### src/rtl/core_ma.sv
// rtl/core_ma.sv - RV32 memory-access pipeline stage (EX/MEM -> MA/WB)
//
// Purpose: takes the EX/MEM entry, performs loads/stores over a word-wide
// data bus (cmd valid/ready + read-response strobe), steers store bytes and
// enables, sign/zero extends loads, and registers the MA/WB entry. ALU/CSR
// entries pass through in one cycle.
//
// Parameter: STORE_WAIT_ACK - 1: store completes on bus_rdata_valid,
//                             0: store completes on command acceptance.
// Optional build macro: CORE_MA_MISALIGN_EXC_EN - adds ma_exc_valid,
//   ma_exc_cause, ma_exc_tval and raises an exception instead of accessing
//   the bus for misaligned halfword/word accesses.
//
// Ports:
//   clk, rest (async active-low reset)
//   em_*  : EX/MEM entry in, em_ready out (combinational consume strobe)
//   mw_*  : registered MA/WB entry out, mw_valid one-cycle pulse
//   bus_* : cmd valid/ready, word address, write, wdata, byte_en,
//           rdata, rdata_valid
module core_ma #(
  parameter int STORE_WAIT_ACK = 0
) (
  input  logic        clk,
  input  logic        rest,
  input  logic        em_valid,
  input  logic        em_start_handle,
  output logic        em_ready,
  input  logic [31:0] em_reg_data_mem_addr,
  input  logic [31:0] em_csr_data_mem_data,
  input  logic        em_mem_read,
  input  logic        em_mem_write,
  input  logic [2:0]  em_mem_op_type,
  input  logic [4:0]  em_rd,
  input  logic        em_reg_write,
  input  logic [11:0] em_csr,
  input  logic        em_csr_write,
  output logic        mw_valid,
  output logic [4:0]  mw_rd,
  output logic        mw_reg_write,
  output logic [31:0] mw_reg_write_data,
  output logic        mw_mem_data_valid,
  output logic [11:0] mw_csr,
  output logic        mw_csr_write,
  output logic [31:0] mw_csr_data,
  output logic        bus_cmd_valid,
  input  logic        bus_cmd_ready,
  output logic [31:0] bus_addr,
  output logic        bus_write,
  output logic [31:0] bus_wdata,
  output logic [3:0]  bus_byte_en,
  input  logic [31:0] bus_rdata,
  input  logic        bus_rdata_valid
`ifdef CORE_MA_MISALIGN_EXC_EN
  ,
  output logic        ma_exc_valid,
  output logic [31:0] ma_exc_cause,
  output logic [31:0] ma_exc_tval
`endif
);

  typedef enum logic [1:0] {IDLE = 2'd0, CMD = 2'd1, RESP = 2'd2} state_t;
  state_t state, state_next;

  // em_start_handle carries no information this stage needs.
  logic unused_start_handle;
  assign unused_start_handle = em_start_handle;

  logic [1:0] lane;
  logic       size_b, size_h;
  logic       is_load, is_mem, misalign, mem_go, store_on_accept, fire;

  assign lane    = em_reg_data_mem_addr[1:0];
  assign size_b  = (em_mem_op_type[1:0] == 2'b00);
  assign size_h  = (em_mem_op_type[1:0] == 2'b01);
  // Read wins when both read and write are flagged.
  assign is_load = em_mem_read;
  assign is_mem  = em_mem_read | em_mem_write;

`ifdef CORE_MA_MISALIGN_EXC_EN
  assign misalign = is_mem & ((size_h & lane[0]) | (~size_b & ~size_h & (lane != 2'b00)));
`else
  assign misalign = 1'b0;
`endif

  assign mem_go          = em_valid & is_mem & ~misalign;
  assign store_on_accept = ~is_load & (STORE_WAIT_ACK == 0);

  // State register
  always_ff @(posedge clk or negedge rest) begin
    if (!rest) state <= IDLE;
    else       state <= state_next;
  end

  // Next-state logic
  always_comb begin
    state_next = state;
    case (state)
      IDLE: if (mem_go) state_next = bus_cmd_ready ? (store_on_accept ? IDLE : RESP) : CMD;
      CMD:  if (bus_cmd_ready) state_next = store_on_accept ? IDLE : RESP;
      RESP: if (bus_rdata_valid) state_next = IDLE;
      default: state_next = IDLE;
    endcase
  end

  // Output logic; held at zero while reset is asserted.
  always_comb begin
    bus_cmd_valid = 1'b0;
    em_ready      = 1'b0;
    if (rest) begin
      case (state)
        IDLE: begin
          bus_cmd_valid = mem_go;
          em_ready      = ~mem_go | (bus_cmd_ready & store_on_accept);
        end
        CMD: begin
          bus_cmd_valid = 1'b1;
          em_ready      = bus_cmd_ready & store_on_accept;
        end
        RESP:    em_ready = bus_rdata_valid;
        default: em_ready = 1'b0;
      endcase
    end
  end

  // Store lane steering; the em entry is held upstream until consumed, so
  // these stay stable while the command waits for acceptance.
  logic [31:0] wdata_s;
  logic [3:0]  be_s;
  always_comb begin
    wdata_s = em_csr_data_mem_data;
    be_s    = 4'b1111;
    if (size_b) begin
      wdata_s = {4{em_csr_data_mem_data[7:0]}};
      be_s    = 4'b0001 << lane;
    end else if (size_h) begin
      wdata_s = {2{em_csr_data_mem_data[15:0]}};
      be_s    = 4'b0011 << {lane[1], 1'b0};
    end
  end

  assign bus_addr    = bus_cmd_valid ? {em_reg_data_mem_addr[31:2], 2'b00} : 32'h0;
  assign bus_write   = bus_cmd_valid & ~is_load;
  assign bus_wdata   = (bus_cmd_valid & ~is_load) ? wdata_s : 32'h0;
  assign bus_byte_en = bus_cmd_valid ? be_s : 4'b0000;

  // Load extraction and extension; op_type[2] selects zero extension.
  logic [7:0]  byte_v;
  logic [15:0] half_v;
  logic        sext;
  logic [31:0] load_v;
  always_comb begin
    case (lane)
      2'd0:    byte_v = bus_rdata[7:0];
      2'd1:    byte_v = bus_rdata[15:8];
      2'd2:    byte_v = bus_rdata[23:16];
      default: byte_v = bus_rdata[31:24];
    endcase
    half_v = lane[1] ? bus_rdata[31:16] : bus_rdata[15:0];
    sext   = ~em_mem_op_type[2];
    if (size_b)      load_v = {{24{sext & byte_v[7]}}, byte_v};
    else if (size_h) load_v = {{16{sext & half_v[15]}}, half_v};
    else             load_v = bus_rdata;
  end

  assign fire = em_valid & em_ready & ~misalign;

  always_ff @(posedge clk or negedge rest) begin
    if (!rest) begin
      mw_valid          <= 1'b0;
      mw_mem_data_valid <= 1'b0;
      mw_rd             <= 5'd0;
      mw_reg_write      <= 1'b0;
      mw_reg_write_data <= 32'h0;
      mw_csr            <= 12'h0;
      mw_csr_write      <= 1'b0;
      mw_csr_data       <= 32'h0;
    end else begin
      mw_valid          <= fire;
      mw_mem_data_valid <= fire;
      if (fire) begin
        mw_rd             <= em_rd;
        mw_reg_write      <= em_reg_write;
        mw_reg_write_data <= is_load ? load_v : em_reg_data_mem_addr;
        mw_csr            <= em_csr;
        mw_csr_write      <= em_csr_write;
        mw_csr_data       <= em_csr_data_mem_data;
      end
    end
  end

`ifdef CORE_MA_MISALIGN_EXC_EN
  always_ff @(posedge clk or negedge rest) begin
    if (!rest) begin
      ma_exc_valid <= 1'b0;
      ma_exc_cause <= 32'h0;
      ma_exc_tval  <= 32'h0;
    end else begin
      ma_exc_valid <= em_valid & em_ready & misalign;
      if (em_valid & em_ready & misalign) begin
        ma_exc_cause <= is_load ? 32'd4 : 32'd6;
        ma_exc_tval  <= em_reg_data_mem_addr;
      end
    end
  end
`endif

endmodule

### config.mk
export PLATFORM = asap7
export DESIGN_NAME = core_ma
export DESIGN_NICKNAME = d
export VERILOG_FILES = /design/src/rtl/core_ma.sv
export SDC_FILE = /design/constraint.sdc
export NUM_CORES = 1
export LEC_CHECK = 0
export BUFFER_PORTS_ARGS = -buffer_cell BUFx2_ASAP7_75t_R
export CAP_MARGIN = 20
export CORE_ASPECT_RATIO = 1.1
export CORE_UTILIZATION = 30
export CORNER = TC
export CTS_CLUSTER_DIAMETER = 40
export DETAILED_ROUTE_END_ITERATION = 12
export GPL_ROUTABILITY_DRIVEN = 0
export PLACE_DENSITY = 0.53
export RECOVER_POWER = 50
export SYNTH_ARGS = -nofsm -noshare
export SYNTH_HDL_FRONTEND = slang
export SYNTH_SLANG_ARGS = --single-unit
### constraint.sdc
# times in ps, capacitances in fF
create_clock -name clk -period 265 [get_ports clk]
set_input_delay 26.5 -clock clk [delete_from_list [all_inputs] [get_ports clk]]
set_output_delay 26.5 -clock clk [all_outputs]
set_load 0.5 [all_outputs]
==> run metrics, run 1 <==
status=complete, but fails checks; failing checks=setup timing; Storage cell area=32.6 um2; Antenna Diode Count=0; # setup viols final=150; slowest CP cell=DFFASRHQNx1; Synth async-reset ratio=100%; Worst Setup Slack, final=-61.4 ps; Final Non-Filler Cells=1296; share of layout cells above drive strength 1=56.2%; Crit path arrival time=300 ps; clk_skew=5.53 ps; count leader, synth=AND2x2; WP buf/inv=3; power density cells=10900 nW/um2; hpwl dp=2180 um; sequential fraction of the synthesis area=38.7%; Synth area leader=DFFASRHQNx1; WP data required=239 ps; die area=352 um2; synth unique cells=33; vias in the first global route=7852; CP Class=reg -> out; Final Max Tran Viols=0; Die X-Extent=18.0 um; I/O Pins=282; Area Growth Syn to Fin=56.1%; cell mode on critical path=BUFx3; Achievable Freq=3060 MHz; CTS Buf Count=9; # DRC=0; startpoint types=flop; Clock Tree Root=BUFx4; actual slew at the worst max-slew pin=140 ps; Max stage delay on crit path=67 ps; Fin. Hold Viols=0; worst hold slack=2.97 ps; Worst-path clk slew=30 ps; CP delay by family, top=flip-flops; synth top area cells=DFFASRHQNx1 (39%), AND2x2 (13%), AO21x1 (10%); Max Cap Viol=0; CORE AREA=275 um2; Seq cells post-synth=86; Fillers=1556; overall global routing resource usage=9.83%; Max-slew headroom=56.1%; Cells after Synth=692; Placed Instances=1168; Crit. End Element=output pin; area taken by multi-input logic gates=45.4 um2; TritonRoute pass-1 iters=2; Hold Crit Class=in -> reg; post-layout minimum cycle time=326 ps; Die Height=19.6 um; crit-path cells=BUFx3 -> NAND2x2 -> AND3x4 -> BUFx12f -> AND2x4 -> OA211x2 -> BUFx3; detailed-route via count=8447; warnings from Yosys=1; DR WL/cell=2.35 um; mapped cell area=84.3 um2; Port Buffers=278; worst vdd ir=3670 uV; antenna-violating nets left=0; Site Rows=64; Initial Utilization=30.6%; first-pass GRT wire length=4330 um; CP max FO=5; CTS tree=built; largest net degree at the start of global routing=65; total chip power=1.43 mW; clk buf depth=2; Yosys top cell area share=38.7%; Via density=6.52; 1st-iter DRT viols=137; Post-Route WL=3040 um; H-tree level count=3; Tcrit/Tclk final=123%; Leakage=123 nW; nets@finish=1290; Final Util=47.8%; clk sink count=86; Clk Latency, worst-skew pair=67 ps; RSZ-0062 raised after global routing=yes; Synth Area per Inst=0.122 um2; ys flop type=DFFASRHQNx1; gr ovfl total=0; pre-CTS setup slack=-15.6 ps; synth cell count leaders=AND2x2 (122), INVx1 (107), AO21x1 (101), DFFASRHQNx1 (86), BUFx2 (46)
[where the power goes]
group,switching [mW],total [mW],leakage (nW),internal [mW]
Sequential,0.0446,0.525,15.0,0.480
Clock,0.144,0.242,2.05,0.0977
Combinational,0.278,0.663,106,0.385
Total,0.467,1.43,123,0.962
[layout by cell type (no fill, tap or decap), types with 4 or more instances in the layout]
cell	Yosys	routed
BUFx2	46	317
INVx1	107	106
AO21x1	101	101
DFFASRHQNx1	86	86
TIEHIx1	1	86
AND2x2	122	76
BUFx3	3	62
AND2x4	1	48
AND3x1	37	36
OA211x2	32	32
BUFx12f	0	32
OR3x1	28	28
NAND2x1	23	22
OA21x2	21	21
BUFx6f	6	15
OR2x2	14	14
AND4x1	12	12
BUFx4	0	10
AO22x2	6	9
OR4x1	8	8
AO32x1	7	7
AOI22x1	6	6
AOI211x1	5	5
AOI21x1	4	4
[layout make-up]
class	instances	share of cell area (%)
multi-input cells	441	34.5
repair buffers	428	29.9
flip-flops and latches	86	24.8
inverters	109	3.72
tie cells	88	2.92
well taps	128	2.84
clock buffers	11	0.986
clock inverters	4	0.277
repair inverters	1	0.0886
[worst reg2reg max path, delay by kind of cell, from the launching register on]
family,cells,stage delay (ps)
buffers and inverters,5,109
AND/OR/NAND/NOR,3,61
flip-flops,1,67
AO/OA/AOI/OAI,2,42
[logic make-up after synthesis]
group,after synthesis,share of synthesized area (%)
other,2,0.104
AND/OR/NAND/NOR,247,26.1
flip-flops,86,38.7
buffers and inverters,164,11.0
AO/OA/AOI/OAI,193,24.2
[worst paths after layout]
check / startpoint / to / slack [ps] / depth (start not counted)
setup reg to reg: state[0] / mw_csr_data[6] / -33 / 10
max in group asynchronous: rest / mw_reg_write_data[9] / 184 / 5
hold / removal: bus_rdata_valid / state[1] / 3 / 4
hold reg to reg: mw_reg_write_data[0] / mw_reg_write_data[0] / 56 / 1
setup / recovery: state[0] / bus_wdata[26] / -61 / 7
min in group asynchronous: rest / mw_reg_write_data[2] / 14 / 4
[metrics by stage]
stage / cell area (um2) / setup TNS (ps)
2_1_floorplan: 88.3 / 0
3_3_place_gp: 112 / -891
3_5_place_dp: 112 / -1134
4_1_cts: 126 / -5516
5_1_grt: 132 / -7052
6_report: 132 / -5643
[sequential cells by signal (all words and copies together) (netlist names)]
register	cells
mw_mem_data_valid	1
mw_reg_write_data	32
mw_csr	12
mw_csr_write	1
mw_rd	5
mw_reg_write	1
state	2
mw_csr_data	32
[repair_timing]
item	in CTS	in global routing
setup buffers	18	13
hold endpoints to repair	146	7
resized for setup	130	72
hold buffers	65	4
pin swaps	48	68
cloned	12	10
setup endpoints to repair	142	151
[routing by layer]
layer / global-route usage [%] / wire [um] / up-vias
M4: 3.84 / 318 / 174
M7: 0 / 0 / -
M1: - / - / 3144
M3: 19.4 / 1430 / 561
M2: 21.2 / 1120 / 4564
M6: 0 / 0 / 0
M5: 3.71 / 177 / 4
No activity file was read; power rests on OpenSTA's default activity.
==> run 2, diff against run 1 <==
Settings changed: ABC_AREA from default to 1, HOLD_SLACK_MARGIN from default to 6.0, PLACE_DENSITY 0.53 to 0.52, TNS_END_PERCENT from default to 1.
==> run 2 against run 1 <==
Largest power group unchanged. Critical endpoint is now bus_wdata[19]. Setup slack got worse by 0.99 ps. Final cell count rose by 23%. Non-clock buffer count rose by 130. Largest cell class unchanged. The run still ends with setup timing unresolved.
==> run metrics, run 2 <==
Seq cells post-synth=86; Via density=5.97; Adder-Cell Fraction of Synth Area=0%; largest net degree at the start of global routing=50; Crit. End Element=output pin; Area Growth Syn to Fin=47.9%; startpoint types=flop; mapped cell area=102 um2; overall global routing resource usage=9.73%; Fin. Hold Viols=0; nets@finish=1579; Top Usage Layer GRT=M2; warnings from Yosys=1; Final Max Tran Viols=0; worst hold slack=8.77 ps; CTS tree=built; share of layout cells above drive strength 1=44.7%; Hold Crit Class=in -> async; ys flop type=DFFASRHQNx1; count leader, synth=NAND2x1; M4 Track Usage GR=3.75%; Initial Utilization=30.3%; CP Class=reg -> out; status=complete, but fails checks; TritonRoute pass-1 iters=4; Max Cap Viol=0; top flop regs=mw_csr_data x32, mw_reg_write_data x32, mw_csr x12; post-layout minimum cycle time=327 ps; commonest non-fill, non-tap cell in the layout=BUFx2; Max stage delay on crit path=70 ps; Yosys top cell area share=32.1%; Final Cell Area=150 um2; antenna-violating nets left=0; Worst R2R Path Depth=11; Clk Latency, worst-skew pair=69 ps; actual slew at the worst max-slew pin=179 ps; Antenna Diode Count=0; Port Buffers=278; pre-CTS setup slack=-9.17 ps; commonest non-fill, non-tap cells in the layout=BUFx2 (486), NAND2x1 (203), INVx1 (134), OAI21x1 (95); vias in the first global route=9146; DR WL/cell=2.08 um; Synth async-reset ratio=100%; hpwl dp=2400 um; clk sink count=86; WP buf/inv=3; synth unique cells=26; synth top area cells=DFFASRHQNx1 (32%), NAND2x1 (18%), OAI21x1 (11%); sequential fraction of the synthesis area=32.1%; H-tree level count=3; RSZ-0062 raised after global routing=yes; clk_skew=4.63 ps; power density cells=13300 nW/um2; Final Util=44.8%; cell area after placement=131 um2; slowest CP cell=DFFASRHQNx1; first-pass GRT wire length=5010 um; Worst-path clk slew=29 ps; die area=416 um2; Tcrit/Tclk final=124%; total chip power=2.00 mW; grt M3 use=20.2%; gr ovfl total=0; Final Non-Filler Cells=1600; Placed Instances=1353; compound-gate portion of the synthesized area=21.2%; failing checks=setup timing; # setup viols final=152; Leakage=113 nW; Synth Area per Inst=0.118 um2; WP data required=239 ps; crit-path cells=BUFx6f -> NAND2x2 -> AO21x2 -> NOR2x2 -> BUFx12f -> AND2x2 -> BUFx2; main combinational cell family by area after synthesis=simple AND/OR/NAND/NOR gates; CP max FO=17; detailed-route via count=9549; post-synthesis simple-gate area fraction=35.8%; Post-Route WL=3320 um; # DRC=0; clk buf depth=2; Critical R2R Launch=state[1]; XOR/XNOR share of the synthesized area=0%; Synth area leader=DFFASRHQNx1; synth cell count leaders=NAND2x1 (205), INVx1 (137), OAI21x1 (95), DFFASRHQNx1 (86), NOR2x1 (84); CTS Buf Count=9; 1st-iter DRT viols=114; CP delay by family, top=buffers and inverters; Worst Setup Slack, final=-62.4 ps; Clock Tree Root=BUFx4; M2 GRT Util=20.5%; Die Height=21.3 um; Die X-Extent=19.5 um; setup TNS=-5893 ps; Site Rows=71; worst vdd ir=3230 uV; Cells after Synth=858; Achievable Freq=3050 MHz; setup slack, reg-to-reg=-36 ps; I/O Pins=282; r2r endpoint=mw_rd[2]; Crit path arrival time=301 ps; Max-slew headroom=44.2%; CORE AREA=335 um2
run 2: how the worst max path moves through the flow:
stage / cells after the start / start / endpoint / slack (ps)
2_1_floorplan: 10 / state[1] / mw_csr[10] / -8
3_3_place_gp: 8 / state[1] / mw_rd[3] / -8
3_5_place_dp: 8 / state[1] / mw_rd[3] / -9
4_1_cts: 7 / state[1] / bus_wdata[14] / -68
5_1_grt: 7 / state[1] / bus_wdata[19] / -76
6_report: 7 / state[1] / bus_wdata[19] / -62
run 2: cell families (layout without fill, tap and decap cells):
kind of cell | after synthesis | in the layout
and+or+nand+nor | 380 | 380
AOI/OAI and AO/OA | 190 | 190
buffers and inverters | 200 | 714
DFF | 86 | 86
other | 2 | 88
run 2: layer usage:
metal / up-vias / share of wire (%) / routed length [um]
M1: 3730 / - / -
M2: 5093 / 36 / 1210
M3: 575 / 50 / 1650
M4: 151 / 9.8 / 327
M5: 0 / 4.2 / 138
M6: 0 / 0 / 0
M7: - / 0 / 0
run 2: what timing repair did:
item	4_1_cts	5_1_grt
gates cloned	1	1
hold buffers	213	5
setup buffers	4	7
endpoints found under the hold margin	101	5
setup endpoints to repair	150	152
pin swaps	1	3
gates resized for setup	25	14
run 2: power breakdown:
part / internal, mW / total, mW / switching (mW)
combinational: 0.525 / 1.12 / 0.596
sequential: 0.609 / 0.657 / 0.0486
clock: 0.0778 / 0.226 / 0.148
run 2: area by class of cell:
type | count | area [um2]
Fill cell | 1858 | 185
Multi-Input combinational cell | 570 | 58.1
Timing Repair Buffer | 558 | 43.9
Sequential cell | 86 | 32.6
Inverter | 140 | 6.27
Tap cell | 142 | 4.14
Tie cell | 88 | 3.85
Clock buffer | 11 | 1.06
Clock inverter | 5 | 0.423
run 2: worst register-to-register path: cells and delay by family, from the launching register on:
| family | cells | stage delay [ps] |
|---|---|---|
| buffers and inverters | 5 | 112 |
| DFF | 1 | 70 |
| and+or+nand+nor | 5 | 85 |
| AOI/OAI and AO/OA | 1 | 16 |
==> run 3, diff against run 2 <==
Settings changed: REMOVE_ABC_BUFFERS from default to 1.
==> run 3 against run 2 <==
Critical path depth is the same. Global-route usage shrank 0.21 points. Sequential power is essentially flat. Power grew 1.2%. The run still ends with setup timing unresolved. Clock skew shrank 0.54 ps. Via count shrank 2.1%.
==> run metrics, run 3 (synthesis results as in run 2) <==
gr ovfl total=0; clk_skew=4.08 ps; Die X-Extent=19.5 um; vias in the first global route=8823; status=complete, but fails checks; Final Util=44.0%; CP max FO=17; Leakage=111 nW; nets@finish=1535; commonest non-fill, non-tap cells in the layout=BUFx2 (448), NAND2x1 (203), INVx1 (134), OAI21x1 (95); overall global routing resource usage=9.51%; Max stage delay on crit path=67 ps; WP buf/inv=4; worst vdd ir=3840 uV; Site Rows=71; largest net degree at the start of global routing=77; Worst-path clk slew=29 ps; Crit. End Element=output pin; failing checks=setup timing; detailed-route via count=9349; CTS Buf Count=9; 1st-iter DRT viols=71; commonest non-fill, non-tap cell in the layout=BUFx2; Die Height=21.3 um; H-tree level count=3; Crit path arrival time=295 ps; antenna-violating nets left=0; Clock Tree Root=BUFx4; Port Buffers=278; CORE AREA=335 um2; I/O Pins=282; Max-slew headroom=51.1%; actual slew at the worst max-slew pin=157 ps; Hold Crit Class=in -> async; first-pass GRT wire length=4960 um; M4 Track Usage GR=4.20%; switch share=39.0%; die area=416 um2; share of layout cells above drive strength 1=42.9%; top flop regs=mw_csr_data x32, mw_reg_write_data x32, mw_csr x12; M2 GRT Util=22.0%; power density cells=13800 nW/um2; hpwl dp=2380 um; Via density=6.01; CTS tree=built; Fin. Hold Viols=0; Initial Utilization=30.3%; Worst Setup Slack, final=-56.7 ps; Post-Route WL=3280 um; grt M3 use=18.6%; Fillers=1818; Gate power share=54.4%; WP data required=239 ps; crit-path cells=BUFx3 -> NAND2x1 -> AO21x2 -> BUFx6f -> BUFx12f -> NOR2x1 -> BUFx2; Top Usage Layer GRT=M2; # setup viols final=136; Int Power=1.24 mW; RSZ-0062 raised after global routing=yes; Max Cap Viol=0; # DRC=0; CP delay by family, top=buffers and inverters; Clk Latency, worst-skew pair=66 ps; slowest CP cell=DFFASRHQNx1; clk sink count=86; Achievable Freq=3110 MHz; DR WL/cell=2.10 um; share of power burned in registers=32.4%; startpoint types=flop; Tcrit/Tclk final=121%; post-layout minimum cycle time=322 ps; worst hold slack=6.85 ps; TritonRoute pass-1 iters=4; clock share of power=13.2%; total chip power=2.03 mW; clk buf depth=2; Final Max Tran Viols=0; Area Growth Syn to Fin=45.1%; CP Class=reg -> out; Antenna Diode Count=0; Switching Power=0.790 mW
## run 3: tightest hold or removal path, stage by stage
cell and delay [ps]:
BUFx2 14, BUFx3 20, BUFx6f 50
## run 3: repair_timing
item,4_1_cts,5_1_grt
pin swaps,0,9
gates resized for setup,20,15
cloned,2,1
hold buffers,170,7
setup buffers,1,7
hold endpoints to repair,171,7
endpoints found under the setup margin,123,148
## run 3: final cells by class
class	instances	area [um2]	area share [%]
clock buffers	13	1.60	1.09
clock inverters	3	0.277	0.188
inverters	140	6.25	4.24
multi-input cells	570	58.1	39.4
flip-flops and latches	86	32.6	22.1
well taps	142	4.14	2.81
tie cells	88	3.85	2.61
repair buffers	514	40.6	27.6
## run 3: per-stage QoR
step	area, um2	setup slack [ps]	std cells	TNS, ps
floorplan	101	-366	884	-33680
global placement	130	-2.91	1352	-27.0
detailed placement	130	-4.47	1352	-71.6
CTS	146	-63.3	1541	-4509
global route	147	-68.9	1556	-6810
finish	147	-56.7	1556	-5178
## run 3: per-layer routing
layer	part of all wire (%)	wire length, um
M2	40	1310
M3	46	1510
M4	12	380
M5	2.3	74
M6	0	0
M7	0	0
## run 3: final timing paths
check	from	end	slack, ps	cells past startpoint
min in group clk	bus_rdata[4]	mw_reg_write_data[4]	9	5
worst max-delay path	state[1]	bus_addr[3]	-57	7
max in group asynchronous	rest	mw_reg_write_data[0]	205	3
worst max register to register	state[1]	mw_csr[9]	-44	11
worst min register to register	mw_reg_write_data[9]	mw_reg_write_data[9]	64	3
worst min-delay path	rest	mw_reg_write_data[3]	7	3
## run 3: power groups by stage
stage / logic [mW] / clock network (mW) / registers (mW)
6_report: 1.10 / 0.267 / 0.658
5_1_grt: 1.17 / 0.286 / 0.667
4_1_cts: 1.09 / 0.273 / 0.659
3_5_place_dp: 1.02 / 0 / 0.672
3_3_place_gp: 1.02 / 0 / 0.671
2_1_floorplan: 0.615 / 0 / 0.669
